<file path="config.mk">
export PLATFORM = ihp-sg13g2
export DESIGN_NAME = alu_issue_ctrl
export DESIGN_NICKNAME = d
export VERILOG_FILES = /design/src/rtl/alu_issue_ctrl.sv
export SDC_FILE = /design/constraint.sdc
export NUM_CORES = 1
export LEC_CHECK = 0
export BUFFER_PORTS_ARGS = -buffer_cell sg13g2_buf_2
export CORE_ASPECT_RATIO = 1.75
export CORE_MARGIN = 17
export CORE_UTILIZATION = 45
export DETAILED_ROUTE_END_ITERATION = 16
export PLACE_DENSITY = 0.87
export SLEW_MARGIN = 0
export SYNTH_ARGS = -nofsm -noshare
export SYNTH_HDL_FRONTEND = slang
export SYNTH_SLANG_ARGS = --single-unit
</file>
<file path="constraint.sdc">
create_clock -name clk -period 1.8 [get_ports clk]
set_input_delay 0.54 -clock clk [delete_from_list [all_inputs] [get_ports clk]]
set_output_delay 0.54 -clock clk [all_outputs]
set_load 0.005 [all_outputs]
</file>
<file path="src/rtl/alu_issue_ctrl.sv">
// Issue/retire controller around a combinational RV32I ALU: decodes micro-ops into
// ALU control and operands (S1), captures result and flags (S2), and resolves branches.
module alu_issue_ctrl #(
  parameter int XLEN  = 32,
  parameter int CNT_W = 16
) (
  input  logic             clk,
  input  logic             rst_n,
  input  logic             in_valid,
  output logic             in_ready,
  input  logic [6:0]       in_opcode,
  input  logic [2:0]       in_funct3,
  input  logic             in_funct7b5,
  input  logic [XLEN-1:0]  in_rs1_val,
  input  logic [XLEN-1:0]  in_rs2_val,
  input  logic [XLEN-1:0]  in_imm,
  output logic [3:0]       ALU_control,
  output logic [XLEN-1:0]  alu_I1,
  output logic [XLEN-1:0]  alu_I2,
  input  logic [XLEN-1:0]  alu_out,
  input  logic             alu_N,
  input  logic             alu_Z,
  input  logic             alu_C,
  input  logic             alu_V,
  output logic             out_valid,
  input  logic             out_ready,
  output logic [XLEN-1:0]  out_result,
  output logic             out_is_branch,
  output logic             out_taken,
  output logic             out_illegal,
  output logic [CNT_W-1:0] retired_cnt
);

  localparam logic [3:0] ALU_AND  = 4'b0000;
  localparam logic [3:0] ALU_OR   = 4'b0001;
  localparam logic [3:0] ALU_XOR  = 4'b0010;
  localparam logic [3:0] ALU_ADD  = 4'b0011;
  localparam logic [3:0] ALU_SUB  = 4'b0100;
  localparam logic [3:0] ALU_SRL  = 4'b0101;
  localparam logic [3:0] ALU_SLL  = 4'b0110;
  localparam logic [3:0] ALU_LTU  = 4'b1010;
  localparam logic [3:0] ALU_EQ   = 4'b1011;
  localparam logic [3:0] ALU_IDLE = 4'b1111;

  localparam logic [6:0] OP_R = 7'b0110011;
  localparam logic [6:0] OP_I = 7'b0010011;
  localparam logic [6:0] OP_B = 7'b1100011;

  typedef enum logic [1:0] {SEL_ALU, SEL_SLT, SEL_ZERO} sel_e;
  typedef enum logic [1:0] {BR_EQ, BR_LT, BR_LTU} brk_e;

  // S1 state
  logic            s1_valid_q;
  logic [3:0]      s1_ctrl_q,  s1_ctrl_d;
  logic [XLEN-1:0] s1_i1_q,    s1_i1_d;
  logic [XLEN-1:0] s1_i2_q,    s1_i2_d;
  sel_e            s1_sel_q,   s1_sel_d;
  logic            s1_br_q,    s1_br_d;
  brk_e            s1_brk_q,   s1_brk_d;
  logic            s1_inv_q,   s1_inv_d;
  logic            s1_ill_q,   s1_ill_d;

  // S2 state
  logic             s2_valid_q;
  logic [XLEN-1:0]  s2_res_q,  s2_res_d;
  logic             s2_br_q;
  logic             s2_tk_q,   s2_tk_d;
  logic             s2_ill_q;
  logic [CNT_W-1:0] cnt_q;

  logic s1_load, s2_load, s2_drain;
  logic is_r, dec_ill;
  logic [XLEN-1:0] opnd_b, shamt;

  assign in_ready = !s1_valid_q || !s2_valid_q || out_ready;
  assign s1_load  = in_valid && in_ready;
  assign s2_load  = s1_valid_q && (!s2_valid_q || out_ready);
  assign s2_drain = s2_valid_q && out_ready;

  assign is_r   = (in_opcode == OP_R);
  assign opnd_b = is_r ? in_rs2_val : in_imm;
  assign shamt  = is_r ? in_rs2_val : {{(XLEN-5){1'b0}}, in_imm[4:0]};

  always_comb begin
    s1_ctrl_d = ALU_IDLE;
    s1_i1_d   = in_rs1_val;
    s1_i2_d   = opnd_b;
    s1_sel_d  = SEL_ALU;
    s1_br_d   = 1'b0;
    s1_brk_d  = BR_EQ;
    s1_inv_d  = 1'b0;
    dec_ill   = 1'b0;
    case (in_opcode)
      OP_R, OP_I: begin
        case (in_funct3)
          3'b000: s1_ctrl_d = (is_r && in_funct7b5) ? ALU_SUB : ALU_ADD;
          3'b001: begin
            s1_ctrl_d = ALU_SLL;
            s1_i2_d   = shamt;
          end
          3'b010: begin
            s1_ctrl_d = ALU_SUB;
            s1_sel_d  = SEL_SLT;
          end
          3'b011: s1_ctrl_d = ALU_LTU;
          3'b100: s1_ctrl_d = ALU_XOR;
          3'b101: begin
            // Arithmetic right shift has no ALU support.
            dec_ill   = in_funct7b5;
            s1_ctrl_d = ALU_SRL;
            s1_i2_d   = shamt;
          end
          3'b110: s1_ctrl_d = ALU_OR;
          default: s1_ctrl_d = ALU_AND;
        endcase
      end
      OP_B: begin
        s1_i2_d  = in_rs2_val;
        s1_sel_d = SEL_ZERO;
        s1_br_d  = 1'b1;
        s1_inv_d = in_funct3[0];
        case (in_funct3[2:1])
          2'b00: begin
            s1_ctrl_d = ALU_EQ;
            s1_brk_d  = BR_EQ;
          end
          2'b10: begin
            s1_ctrl_d = ALU_SUB;
            s1_brk_d  = BR_LT;
          end
          2'b11: begin
            s1_ctrl_d = ALU_LTU;
            s1_brk_d  = BR_LTU;
          end
          default: dec_ill = 1'b1;
        endcase
      end
      default: dec_ill = 1'b1;
    endcase
    s1_ill_d = dec_ill;
    if (dec_ill) begin
      s1_ctrl_d = ALU_IDLE;
      s1_i1_d   = '0;
      s1_i2_d   = '0;
      s1_sel_d  = SEL_ZERO;
      s1_br_d   = 1'b0;
      s1_inv_d  = 1'b0;
    end
  end

  // An emptied S1 parks the ALU on IDLE with zero operands.
  always_ff @(posedge clk or negedge rst_n) begin
    if (!rst_n) begin
      s1_valid_q <= 1'b0;
      s1_ctrl_q  <= ALU_IDLE;
      s1_i1_q    <= '0;
      s1_i2_q    <= '0;
      s1_sel_q   <= SEL_ZERO;
      s1_br_q    <= 1'b0;
      s1_brk_q   <= BR_EQ;
      s1_inv_q   <= 1'b0;
      s1_ill_q   <= 1'b0;
    end else if (s1_load) begin
      s1_valid_q <= 1'b1;
      s1_ctrl_q  <= s1_ctrl_d;
      s1_i1_q    <= s1_i1_d;
      s1_i2_q    <= s1_i2_d;
      s1_sel_q   <= s1_sel_d;
      s1_br_q    <= s1_br_d;
      s1_brk_q   <= s1_brk_d;
      s1_inv_q   <= s1_inv_d;
      s1_ill_q   <= s1_ill_d;
    end else if (s2_load) begin
      s1_valid_q <= 1'b0;
      s1_ctrl_q  <= ALU_IDLE;
      s1_i1_q    <= '0;
      s1_i2_q    <= '0;
      s1_sel_q   <= SEL_ZERO;
      s1_br_q    <= 1'b0;
      s1_brk_q   <= BR_EQ;
      s1_inv_q   <= 1'b0;
      s1_ill_q   <= 1'b0;
    end
  end

  assign ALU_control = s1_ctrl_q;
  assign alu_I1      = s1_i1_q;
  assign alu_I2      = s1_i2_q;

  logic signed_lt;
  assign signed_lt = alu_N ^ alu_V;

  always_comb begin
    case (s1_sel_q)
      SEL_ALU: s2_res_d = alu_out;
      SEL_SLT: s2_res_d = {{(XLEN-1){1'b0}}, signed_lt};
      default: s2_res_d = '0;
    endcase
    s2_tk_d = 1'b0;
    if (s1_br_q) begin
      case (s1_brk_q)
        BR_LT:   s2_tk_d = signed_lt ^ s1_inv_q;
        default: s2_tk_d = alu_out[0] ^ s1_inv_q;
      endcase
    end
  end

  always_ff @(posedge clk or negedge rst_n) begin
    if (!rst_n) begin
      s2_valid_q <= 1'b0;
      s2_res_q   <= '0;
      s2_br_q    <= 1'b0;
      s2_tk_q    <= 1'b0;
      s2_ill_q   <= 1'b0;
    end else if (s2_load) begin
      s2_valid_q <= 1'b1;
      s2_res_q   <= s2_res_d;
      s2_br_q    <= s1_br_q;
      s2_tk_q    <= s2_tk_d;
      s2_ill_q   <= s1_ill_q;
    end else if (s2_drain) begin
      s2_valid_q <= 1'b0;
      s2_res_q   <= '0;
      s2_br_q    <= 1'b0;
      s2_tk_q    <= 1'b0;
      s2_ill_q   <= 1'b0;
    end
  end

  always_ff @(posedge clk or negedge rst_n) begin
    if (!rst_n) begin
      cnt_q <= '0;
    end else if (s2_drain && (cnt_q != {CNT_W{1'b1}})) begin
      cnt_q <= cnt_q + 1'b1;
    end
  end

  assign out_valid     = s2_valid_q;
  assign out_result    = s2_res_q;
  assign out_is_branch = s2_br_q;
  assign out_taken     = s2_tk_q;
  assign out_illegal   = s2_ill_q;
  assign retired_cnt   = cnt_q;

  // Z and C are not needed for any supported compare.
  logic unused_flags;
  assign unused_flags = alu_Z ^ alu_C;

endmodule

</file>
==> results of run 1 <==
[synthesized netlist by cell type, drive strengths merged (3+ instances only)]
library cell,n,area (um^2)
nand2b,35,328
nand4,7,76.2
nand3,5,45.4
nor3,4,43.5
nor2b,4,36.3
a22oi,90,976
and2,13,118
o21ai,49,445
xnor2,7,102
nand3b,3,38.1
inv,73,397
dfrbpq,128,6270
nor2,17,127
buf,44,532
a21oi,12,114
a21o,11,140
xor2,4,58.1
nand2,84,617
mux2,8,147
[per-layer routing]
metal,part of all wire (%),track usage [%]
Metal4,4.4,0.607
Metal3,39,13.7
Metal2,56,27.1
Metal5,0,0
[logic make-up (layout without fill, tap and decap cells)]
family	count (synthesis)	count (layout)	synth area share [%]
flip-flops	128	128	58.4
AO/OA/AOI/OAI	162	162	15.6
buffers and inverters	117	467	8.65
AND/OR/NAND/NOR	181	181	14.5
multiplexers	8	8	1.37
XOR/XNOR	11	11	1.49
[layout make-up]
type / count / area (um^2)
timing repair buffer: 345 / 3180
clock buffer: 49 / 1500
multi-input combinational: 362 / 3540
sequential: 128 / 6270
inverter: 73 / 397
fill: 1155 / 8380
[metrics by stage]
step / cells / hold slack (ns)
floorplan: 607 / 0.260
global placement: 908 / 0.269
detailed placement: 908 / 0.275
CTS: 957 / 0.281
global route: 957 / 0.298
finish: 957 / 0.279
[path summary, 6_finish.rpt]
path	start	end	slack (ns)	cells after the start
min reg2reg	alu_I1[17]	alu_I1[17]	0.28	2
min in group asynchronous	rst_n	alu_I2[7]	0.45	1
max	out_valid	in_ready	0.25	2
max reg2reg	retired_cnt[8]	retired_cnt[2]	0.44	5
min	alu_I1[17]	alu_I1[17]	0.28	2
max in group asynchronous	rst_n	alu_I1[22]	0.83	4
[worst max-delay path, stage by stage, from the launching register on]
cell and delay, ns:
dfrbpq_1 0.26, nand3b_1 0.24, buf_2 0.14
[flip-flops by register name (all words and copies together) (netlist names)]
signal         count
out_taken          1
s1_brk_q           2
out_result        32
s1_sel_q           2
s1_br_q            1
alu_I1            32
ALU_control        4
alu_I2            32
out_valid          1
retired_cnt       16
out_is_branch      1
out_illegal        1
s1_inv_q           1
s1_valid_q         1
s1_ill_q           1
[power groups by stage]
stage / logic [uW] / clock network, uW / registers [uW]
after floorplan: 207 / 0 / 4060
after global placement: 502 / 0 / 4070
after detailed placement: 515 / 0 / 4070
after CTS: 517 / 3690 / 4040
after global routing: 561 / 3820 / 4050
final: 512 / 3650 / 4040
==> metrics.csv, run 1 <==
stage,metric,value,unit
clocking,"Hold-fix buffers, CTS",0,
setup_path,element type at the critical path end,output pin,
clocking,Setup Buffers After CTS,0,
clocking,htree depth,5,
detailed_routing,WL per Instance,28.5,um
clocking,clock root cell,buf_8,
sta,Final WS setup,0.249,ns
global_routing,antenna violations before repair,0,
synth,Post-Syn Instances,607,
sta,RSZ-0062 raised after global routing,no,
sta,Final Cycle Share,86.2,%
sta,FMAX,645,MHz
pwr,sequential cell fraction of total power,49.3,%
clocking,clock buffer count from CTS,49,
setup_path,CP Launch Type,flop,
floorplanning,Ports,268,
final_layout,"commonest non-fill, non-tap cells in the layout","buf_2, dfrbpq_1, a22oi_1, nand2_1, inv_1",
floorplanning,Starting Density,46.1,%
floorplanning,# rows,53,
sta,final setup vio count,0,
placement,Area after DPL,13400,um^2
final_layout,share of layout cells above drive strength 1,36.4,%
sta,Slew Limit Fails,0,
pwr,Peak VDD IR,7.01,mV
synth,mapped cell area,10700,um^2
final_layout,final instance area,14900,um^2
detailed_routing,Metal4 WL post-DR,1.19,mm
placement,GPL Wtd Cong,0.623,
setup_path,worst path arrival time,1.01,ns
global_routing,first-pass GRT wire length,40.3,mm
global_routing,largest net degree at the start of global routing,17,
floorplanning,Chip Width,151,um
synth,"Primary FF master, synth",dfrbpq_1,
clocking,TritonCTS Sinks,128,
sta,final hold violations,0,
synth,Post-Syn Nets,754,
setup_path,CP required,1.26,ns
global_routing,vias in the first global route,5503,
final_layout,n_diodes,0,
detailed_routing,Routed Metal3 length,10.7,mm
placement,HPWL Detailed,21.9,mm
detailed_routing,Detailed Route WL,27.3,mm
floorplanning,core area,23300,um^2
pwr,sw frac,16.3,%
status,status,"complete, but fails checks",
synth,post-synthesis register bit count,128,
synth,YS warnings,1,
pwr,Clock Power Share,44.5,%
final_layout,Area Growth Syn to Fin,38.7,%
detailed_routing,initial DRC count,316,
clocking,CTS tree,built,
setup_path,Max Fanout on Critical Path,8,
detailed_routing,Metal2 wire length,15.4,mm
synth,sequential fraction of the synthesis area,58.4,%
sta,sum of negative setup slack,0,ns
final_layout,post-layout util,64.0,%
setup_path,kind of critical path,flop to output pin,
placement,port bufs,265,
final_layout,"commonest non-fill, non-tap cell in the layout",buf_2,
global_routing,grt ovf,0,
placement,DP Worst Slack,0.0450,ns
pwr,Leak,0.643,uW
clocking,clock buffer depth,3,
pwr,Switch Pwr,1340,uW
floorplanning,n_taps,0,
synth,Yosys cell types,36,
detailed_routing,Post-DRT Antenna Nets,0,
run,Max-Cap Viols,0,
min_path,HP Class,flop to flop,
detailed_routing,Vias,5568,
synth,syn avg cell area,17.7,um^2
final_layout,"Net count, final",1106,
clocking,clk slew on worst S/H paths,0.02,ns
detailed_routing,drt drc,0,
detailed_routing,TritonRoute pass-1 iters,4,
detailed_routing,routed vias/inst,5.82,
sta,fin crit period,1.55,ns
clocking,post_cts resized,0,
floorplanning,die area,35900,um^2
pwr,total power,8210,uW
status,failing checks,max-fanout violations,
pwr,PD cells,551,nW/um^2
floorplanning,Die H,238,um
clocking,later-pin clock latency in the skew report,0.36,ns
pwr,internal power,6870,uW
sta,clock skew,0.00732,ns
global_routing,total track usage,10.0,%
sta,max-fanout violation count,1,
sta,max_slew headroom,83.6,%
pwr,Logic pwr share,6.2,%
sta,Worst-Margin Slew,0.411,ns
Note: power is estimated with default switching activity, not from simulation.
==> run 2, diff against run 1 <==
--- a/config.mk
+++ b/config.mk
@@ -11,6 +11,7 @@
 export CORE_UTILIZATION = 45
 export DETAILED_ROUTE_END_ITERATION = 16
 export PLACE_DENSITY = 0.87
+export RECOVER_POWER = 100
 export SLEW_MARGIN = 0
 export SYNTH_ARGS = -nofsm -noshare
 export SYNTH_HDL_FRONTEND = slang
==> metrics.csv, run 2 (synthesis results as in run 1) <==
stage,metric,value,unit
sta,Final Cycle Share,88.0,%
sta,FMAX,631,MHz
detailed_routing,Vias,5596,
setup_path,"CP delay by family, top",simple AND/OR/NAND/NOR gates,
sta,final setup vio count,0,
status,status,"complete, but fails checks",
final_layout,"Net count, final",1106,
sta,RSZ-0062 raised after global routing,no,
clocking,post_cts resized,0,
global_routing,largest net degree at the start of global routing,17,
clocking,clock buffer depth,3,
min_path,Hold Path Cell Cnt,2,
clocking,Setup Buffers After CTS,0,
final_layout,"commonest non-fill, non-tap cell in the layout",buf_1,
global_routing,grt ovf,0,
clocking,TritonCTS Sinks,128,
floorplanning,Starting Density,46.1,%
placement,DP Worst Slack,0.0450,ns
detailed_routing,WL per Instance,28.4,um
setup_path,r2r worst-path depth,7,
sta,sum of negative setup slack,0,ns
clocking,clock buffer count from CTS,49,
floorplanning,core area,23300,um^2
final_layout,"commonest non-fill, non-tap cells in the layout","buf_1, buf_2, dfrbpq_1, a22oi_1, nand2_1",
min_path,WHS Endpoint,alu_I1[12],
run,Max-Cap Viols,0,
placement,HPWL Detailed,21.9,mm
setup_path,slowest cell delay on critical path,0.28,ns
setup_path,element type at the critical path end,flop,
min_path,HP Start,alu_I1[12],
sta,Final WS setup,0.215,ns
pwr,Peak VDD IR,7.17,mV
floorplanning,n_taps,0,
clocking,clk slew on worst S/H paths,0.02,ns
floorplanning,Chip Width,151,um
detailed_routing,routed vias/inst,5.85,
detailed_routing,Post-DRT Antenna Nets,0,
sta,fin crit period,1.58,ns
setup_path,WP depth,8,
sta,Worst-Margin Slew,0.363,ns
pwr,Leak,0.645,uW
detailed_routing,TritonRoute pass-1 iters,5,
final_layout,"non-filler cells, final",957,
sta,clock skew,0.00696,ns
setup_path,r2r endpoint,alu_I2[3],
setup_path,worst path arrival time,1.81,ns
clocking,"Hold-fix buffers, CTS",0,
setup_path,worst r2r src,out_valid,
floorplanning,die area,35900,um^2
clocking,CTS tree,built,
min_path,HP Class,flop to flop,
setup_path,crit path cell chain,buf_2 > nand2b_1 > or4_1 > a21oi_1 > nand2_1 > buf_1 > buf_4 > o21ai_1,
final_layout,Area Growth Syn to Fin,35.1,%
clocking,htree depth,5,
placement,port bufs,265,
floorplanning,# rows,53,
sta,final hold violations,0,
global_routing,total track usage,10.0,%
setup_path,CP Launch Type,input pin,
floorplanning,Ports,268,
setup_path,r2r setup slk,0.32,ns
status,failing checks,max-fanout violations,
global_routing,antenna violations before repair,0,
setup_path,CP required,2.02,ns
sta,max_slew headroom,85.5,%
sta,max-fanout violation count,1,
setup_path,kind of critical path,input pin to flop,
global_routing,first-pass GRT wire length,40.3,mm
pwr,PD cells,562,nW/um^2
clocking,later-pin clock latency in the skew report,0.36,ns
floorplanning,Die H,238,um
final_layout,n_diodes,0,
placement,GPL Wtd Cong,0.623,
final_layout,share of layout cells above drive strength 1,21.4,%
global_routing,vias in the first global route,5503,
clocking,clock root cell,buf_8,
setup_path,slowest cell on the critical path,or4_1,
detailed_routing,Detailed Route WL,27.2,mm
setup_path,"Buf+Inv Stages, Crit Path",3,
sta,Slew Limit Fails,0,
setup_path,Max Fanout on Critical Path,8,
placement,dpl cells,908,
detailed_routing,drt drc,0,
detailed_routing,initial DRC count,336,
[run 2: where the power goes]
part           total [uW]  internal, uW  switching [uW]
sequential           4040          3980            62.0
clock                3650          2630            1020
combinational         467           220             247
[run 2: worst max-delay path by stage]
stage | startpoint | to | slack [ns]
floorplan | in_opcode[3] | alu_I2[14] | 0.33
global placement | in_opcode[3] | alu_I2[29] | 0.07
detailed placement | in_opcode[3] | alu_I2[26] | 0.05
CTS | out_valid | in_ready | 0.23
global route | in_opcode[3] | alu_I1[4] | 0.12
finish | in_opcode[3] | alu_I1[4] | 0.22
[run 2: layout make-up]
| cell class | instances | area, um^2 |
|---|---|---|
| Sequential cell | 128 | 6270 |
| Inverter | 73 | 397 |
| Multi-Input combinational cell | 362 | 3520 |
| Timing Repair Buffer | 345 | 2820 |
| Clock buffer | 49 | 1500 |
| Fill cell | 1229 | 8760 |
[run 2: routing by layer]
metal / GRT usage [%] / share of wire (%) / routed length [um]
Metal2: 27.1 / 56 / 15200
Metal3: 13.7 / 40 / 10800
Metal4: 0.607 / 4.5 / 1210
Metal5: 0 / 0.018 / 5
[run 2: worst reg2reg max path, stage delays in order (launching register included)]
cell and delay (ns):
dfrbpq_1 0.26, nand3b_1 0.23, o21ai_1 0.09, buf_1 0.19, buf_1 0.21, buf_1 0.20, and2_1 0.12, a21o_1 0.06
[run 2: stage by stage]
step                power, uW  hold WS, ns  instance area, um^2  utilization, %
finish                   8160        0.279                14500            62.3
global route             8390        0.296                14500            62.3
CTS                      8240        0.281                14900            64.0
detailed placement       4590        0.275                13400            57.5
global placement         4570        0.269                13400            57.5
floorplan                4270        0.260                10700               -
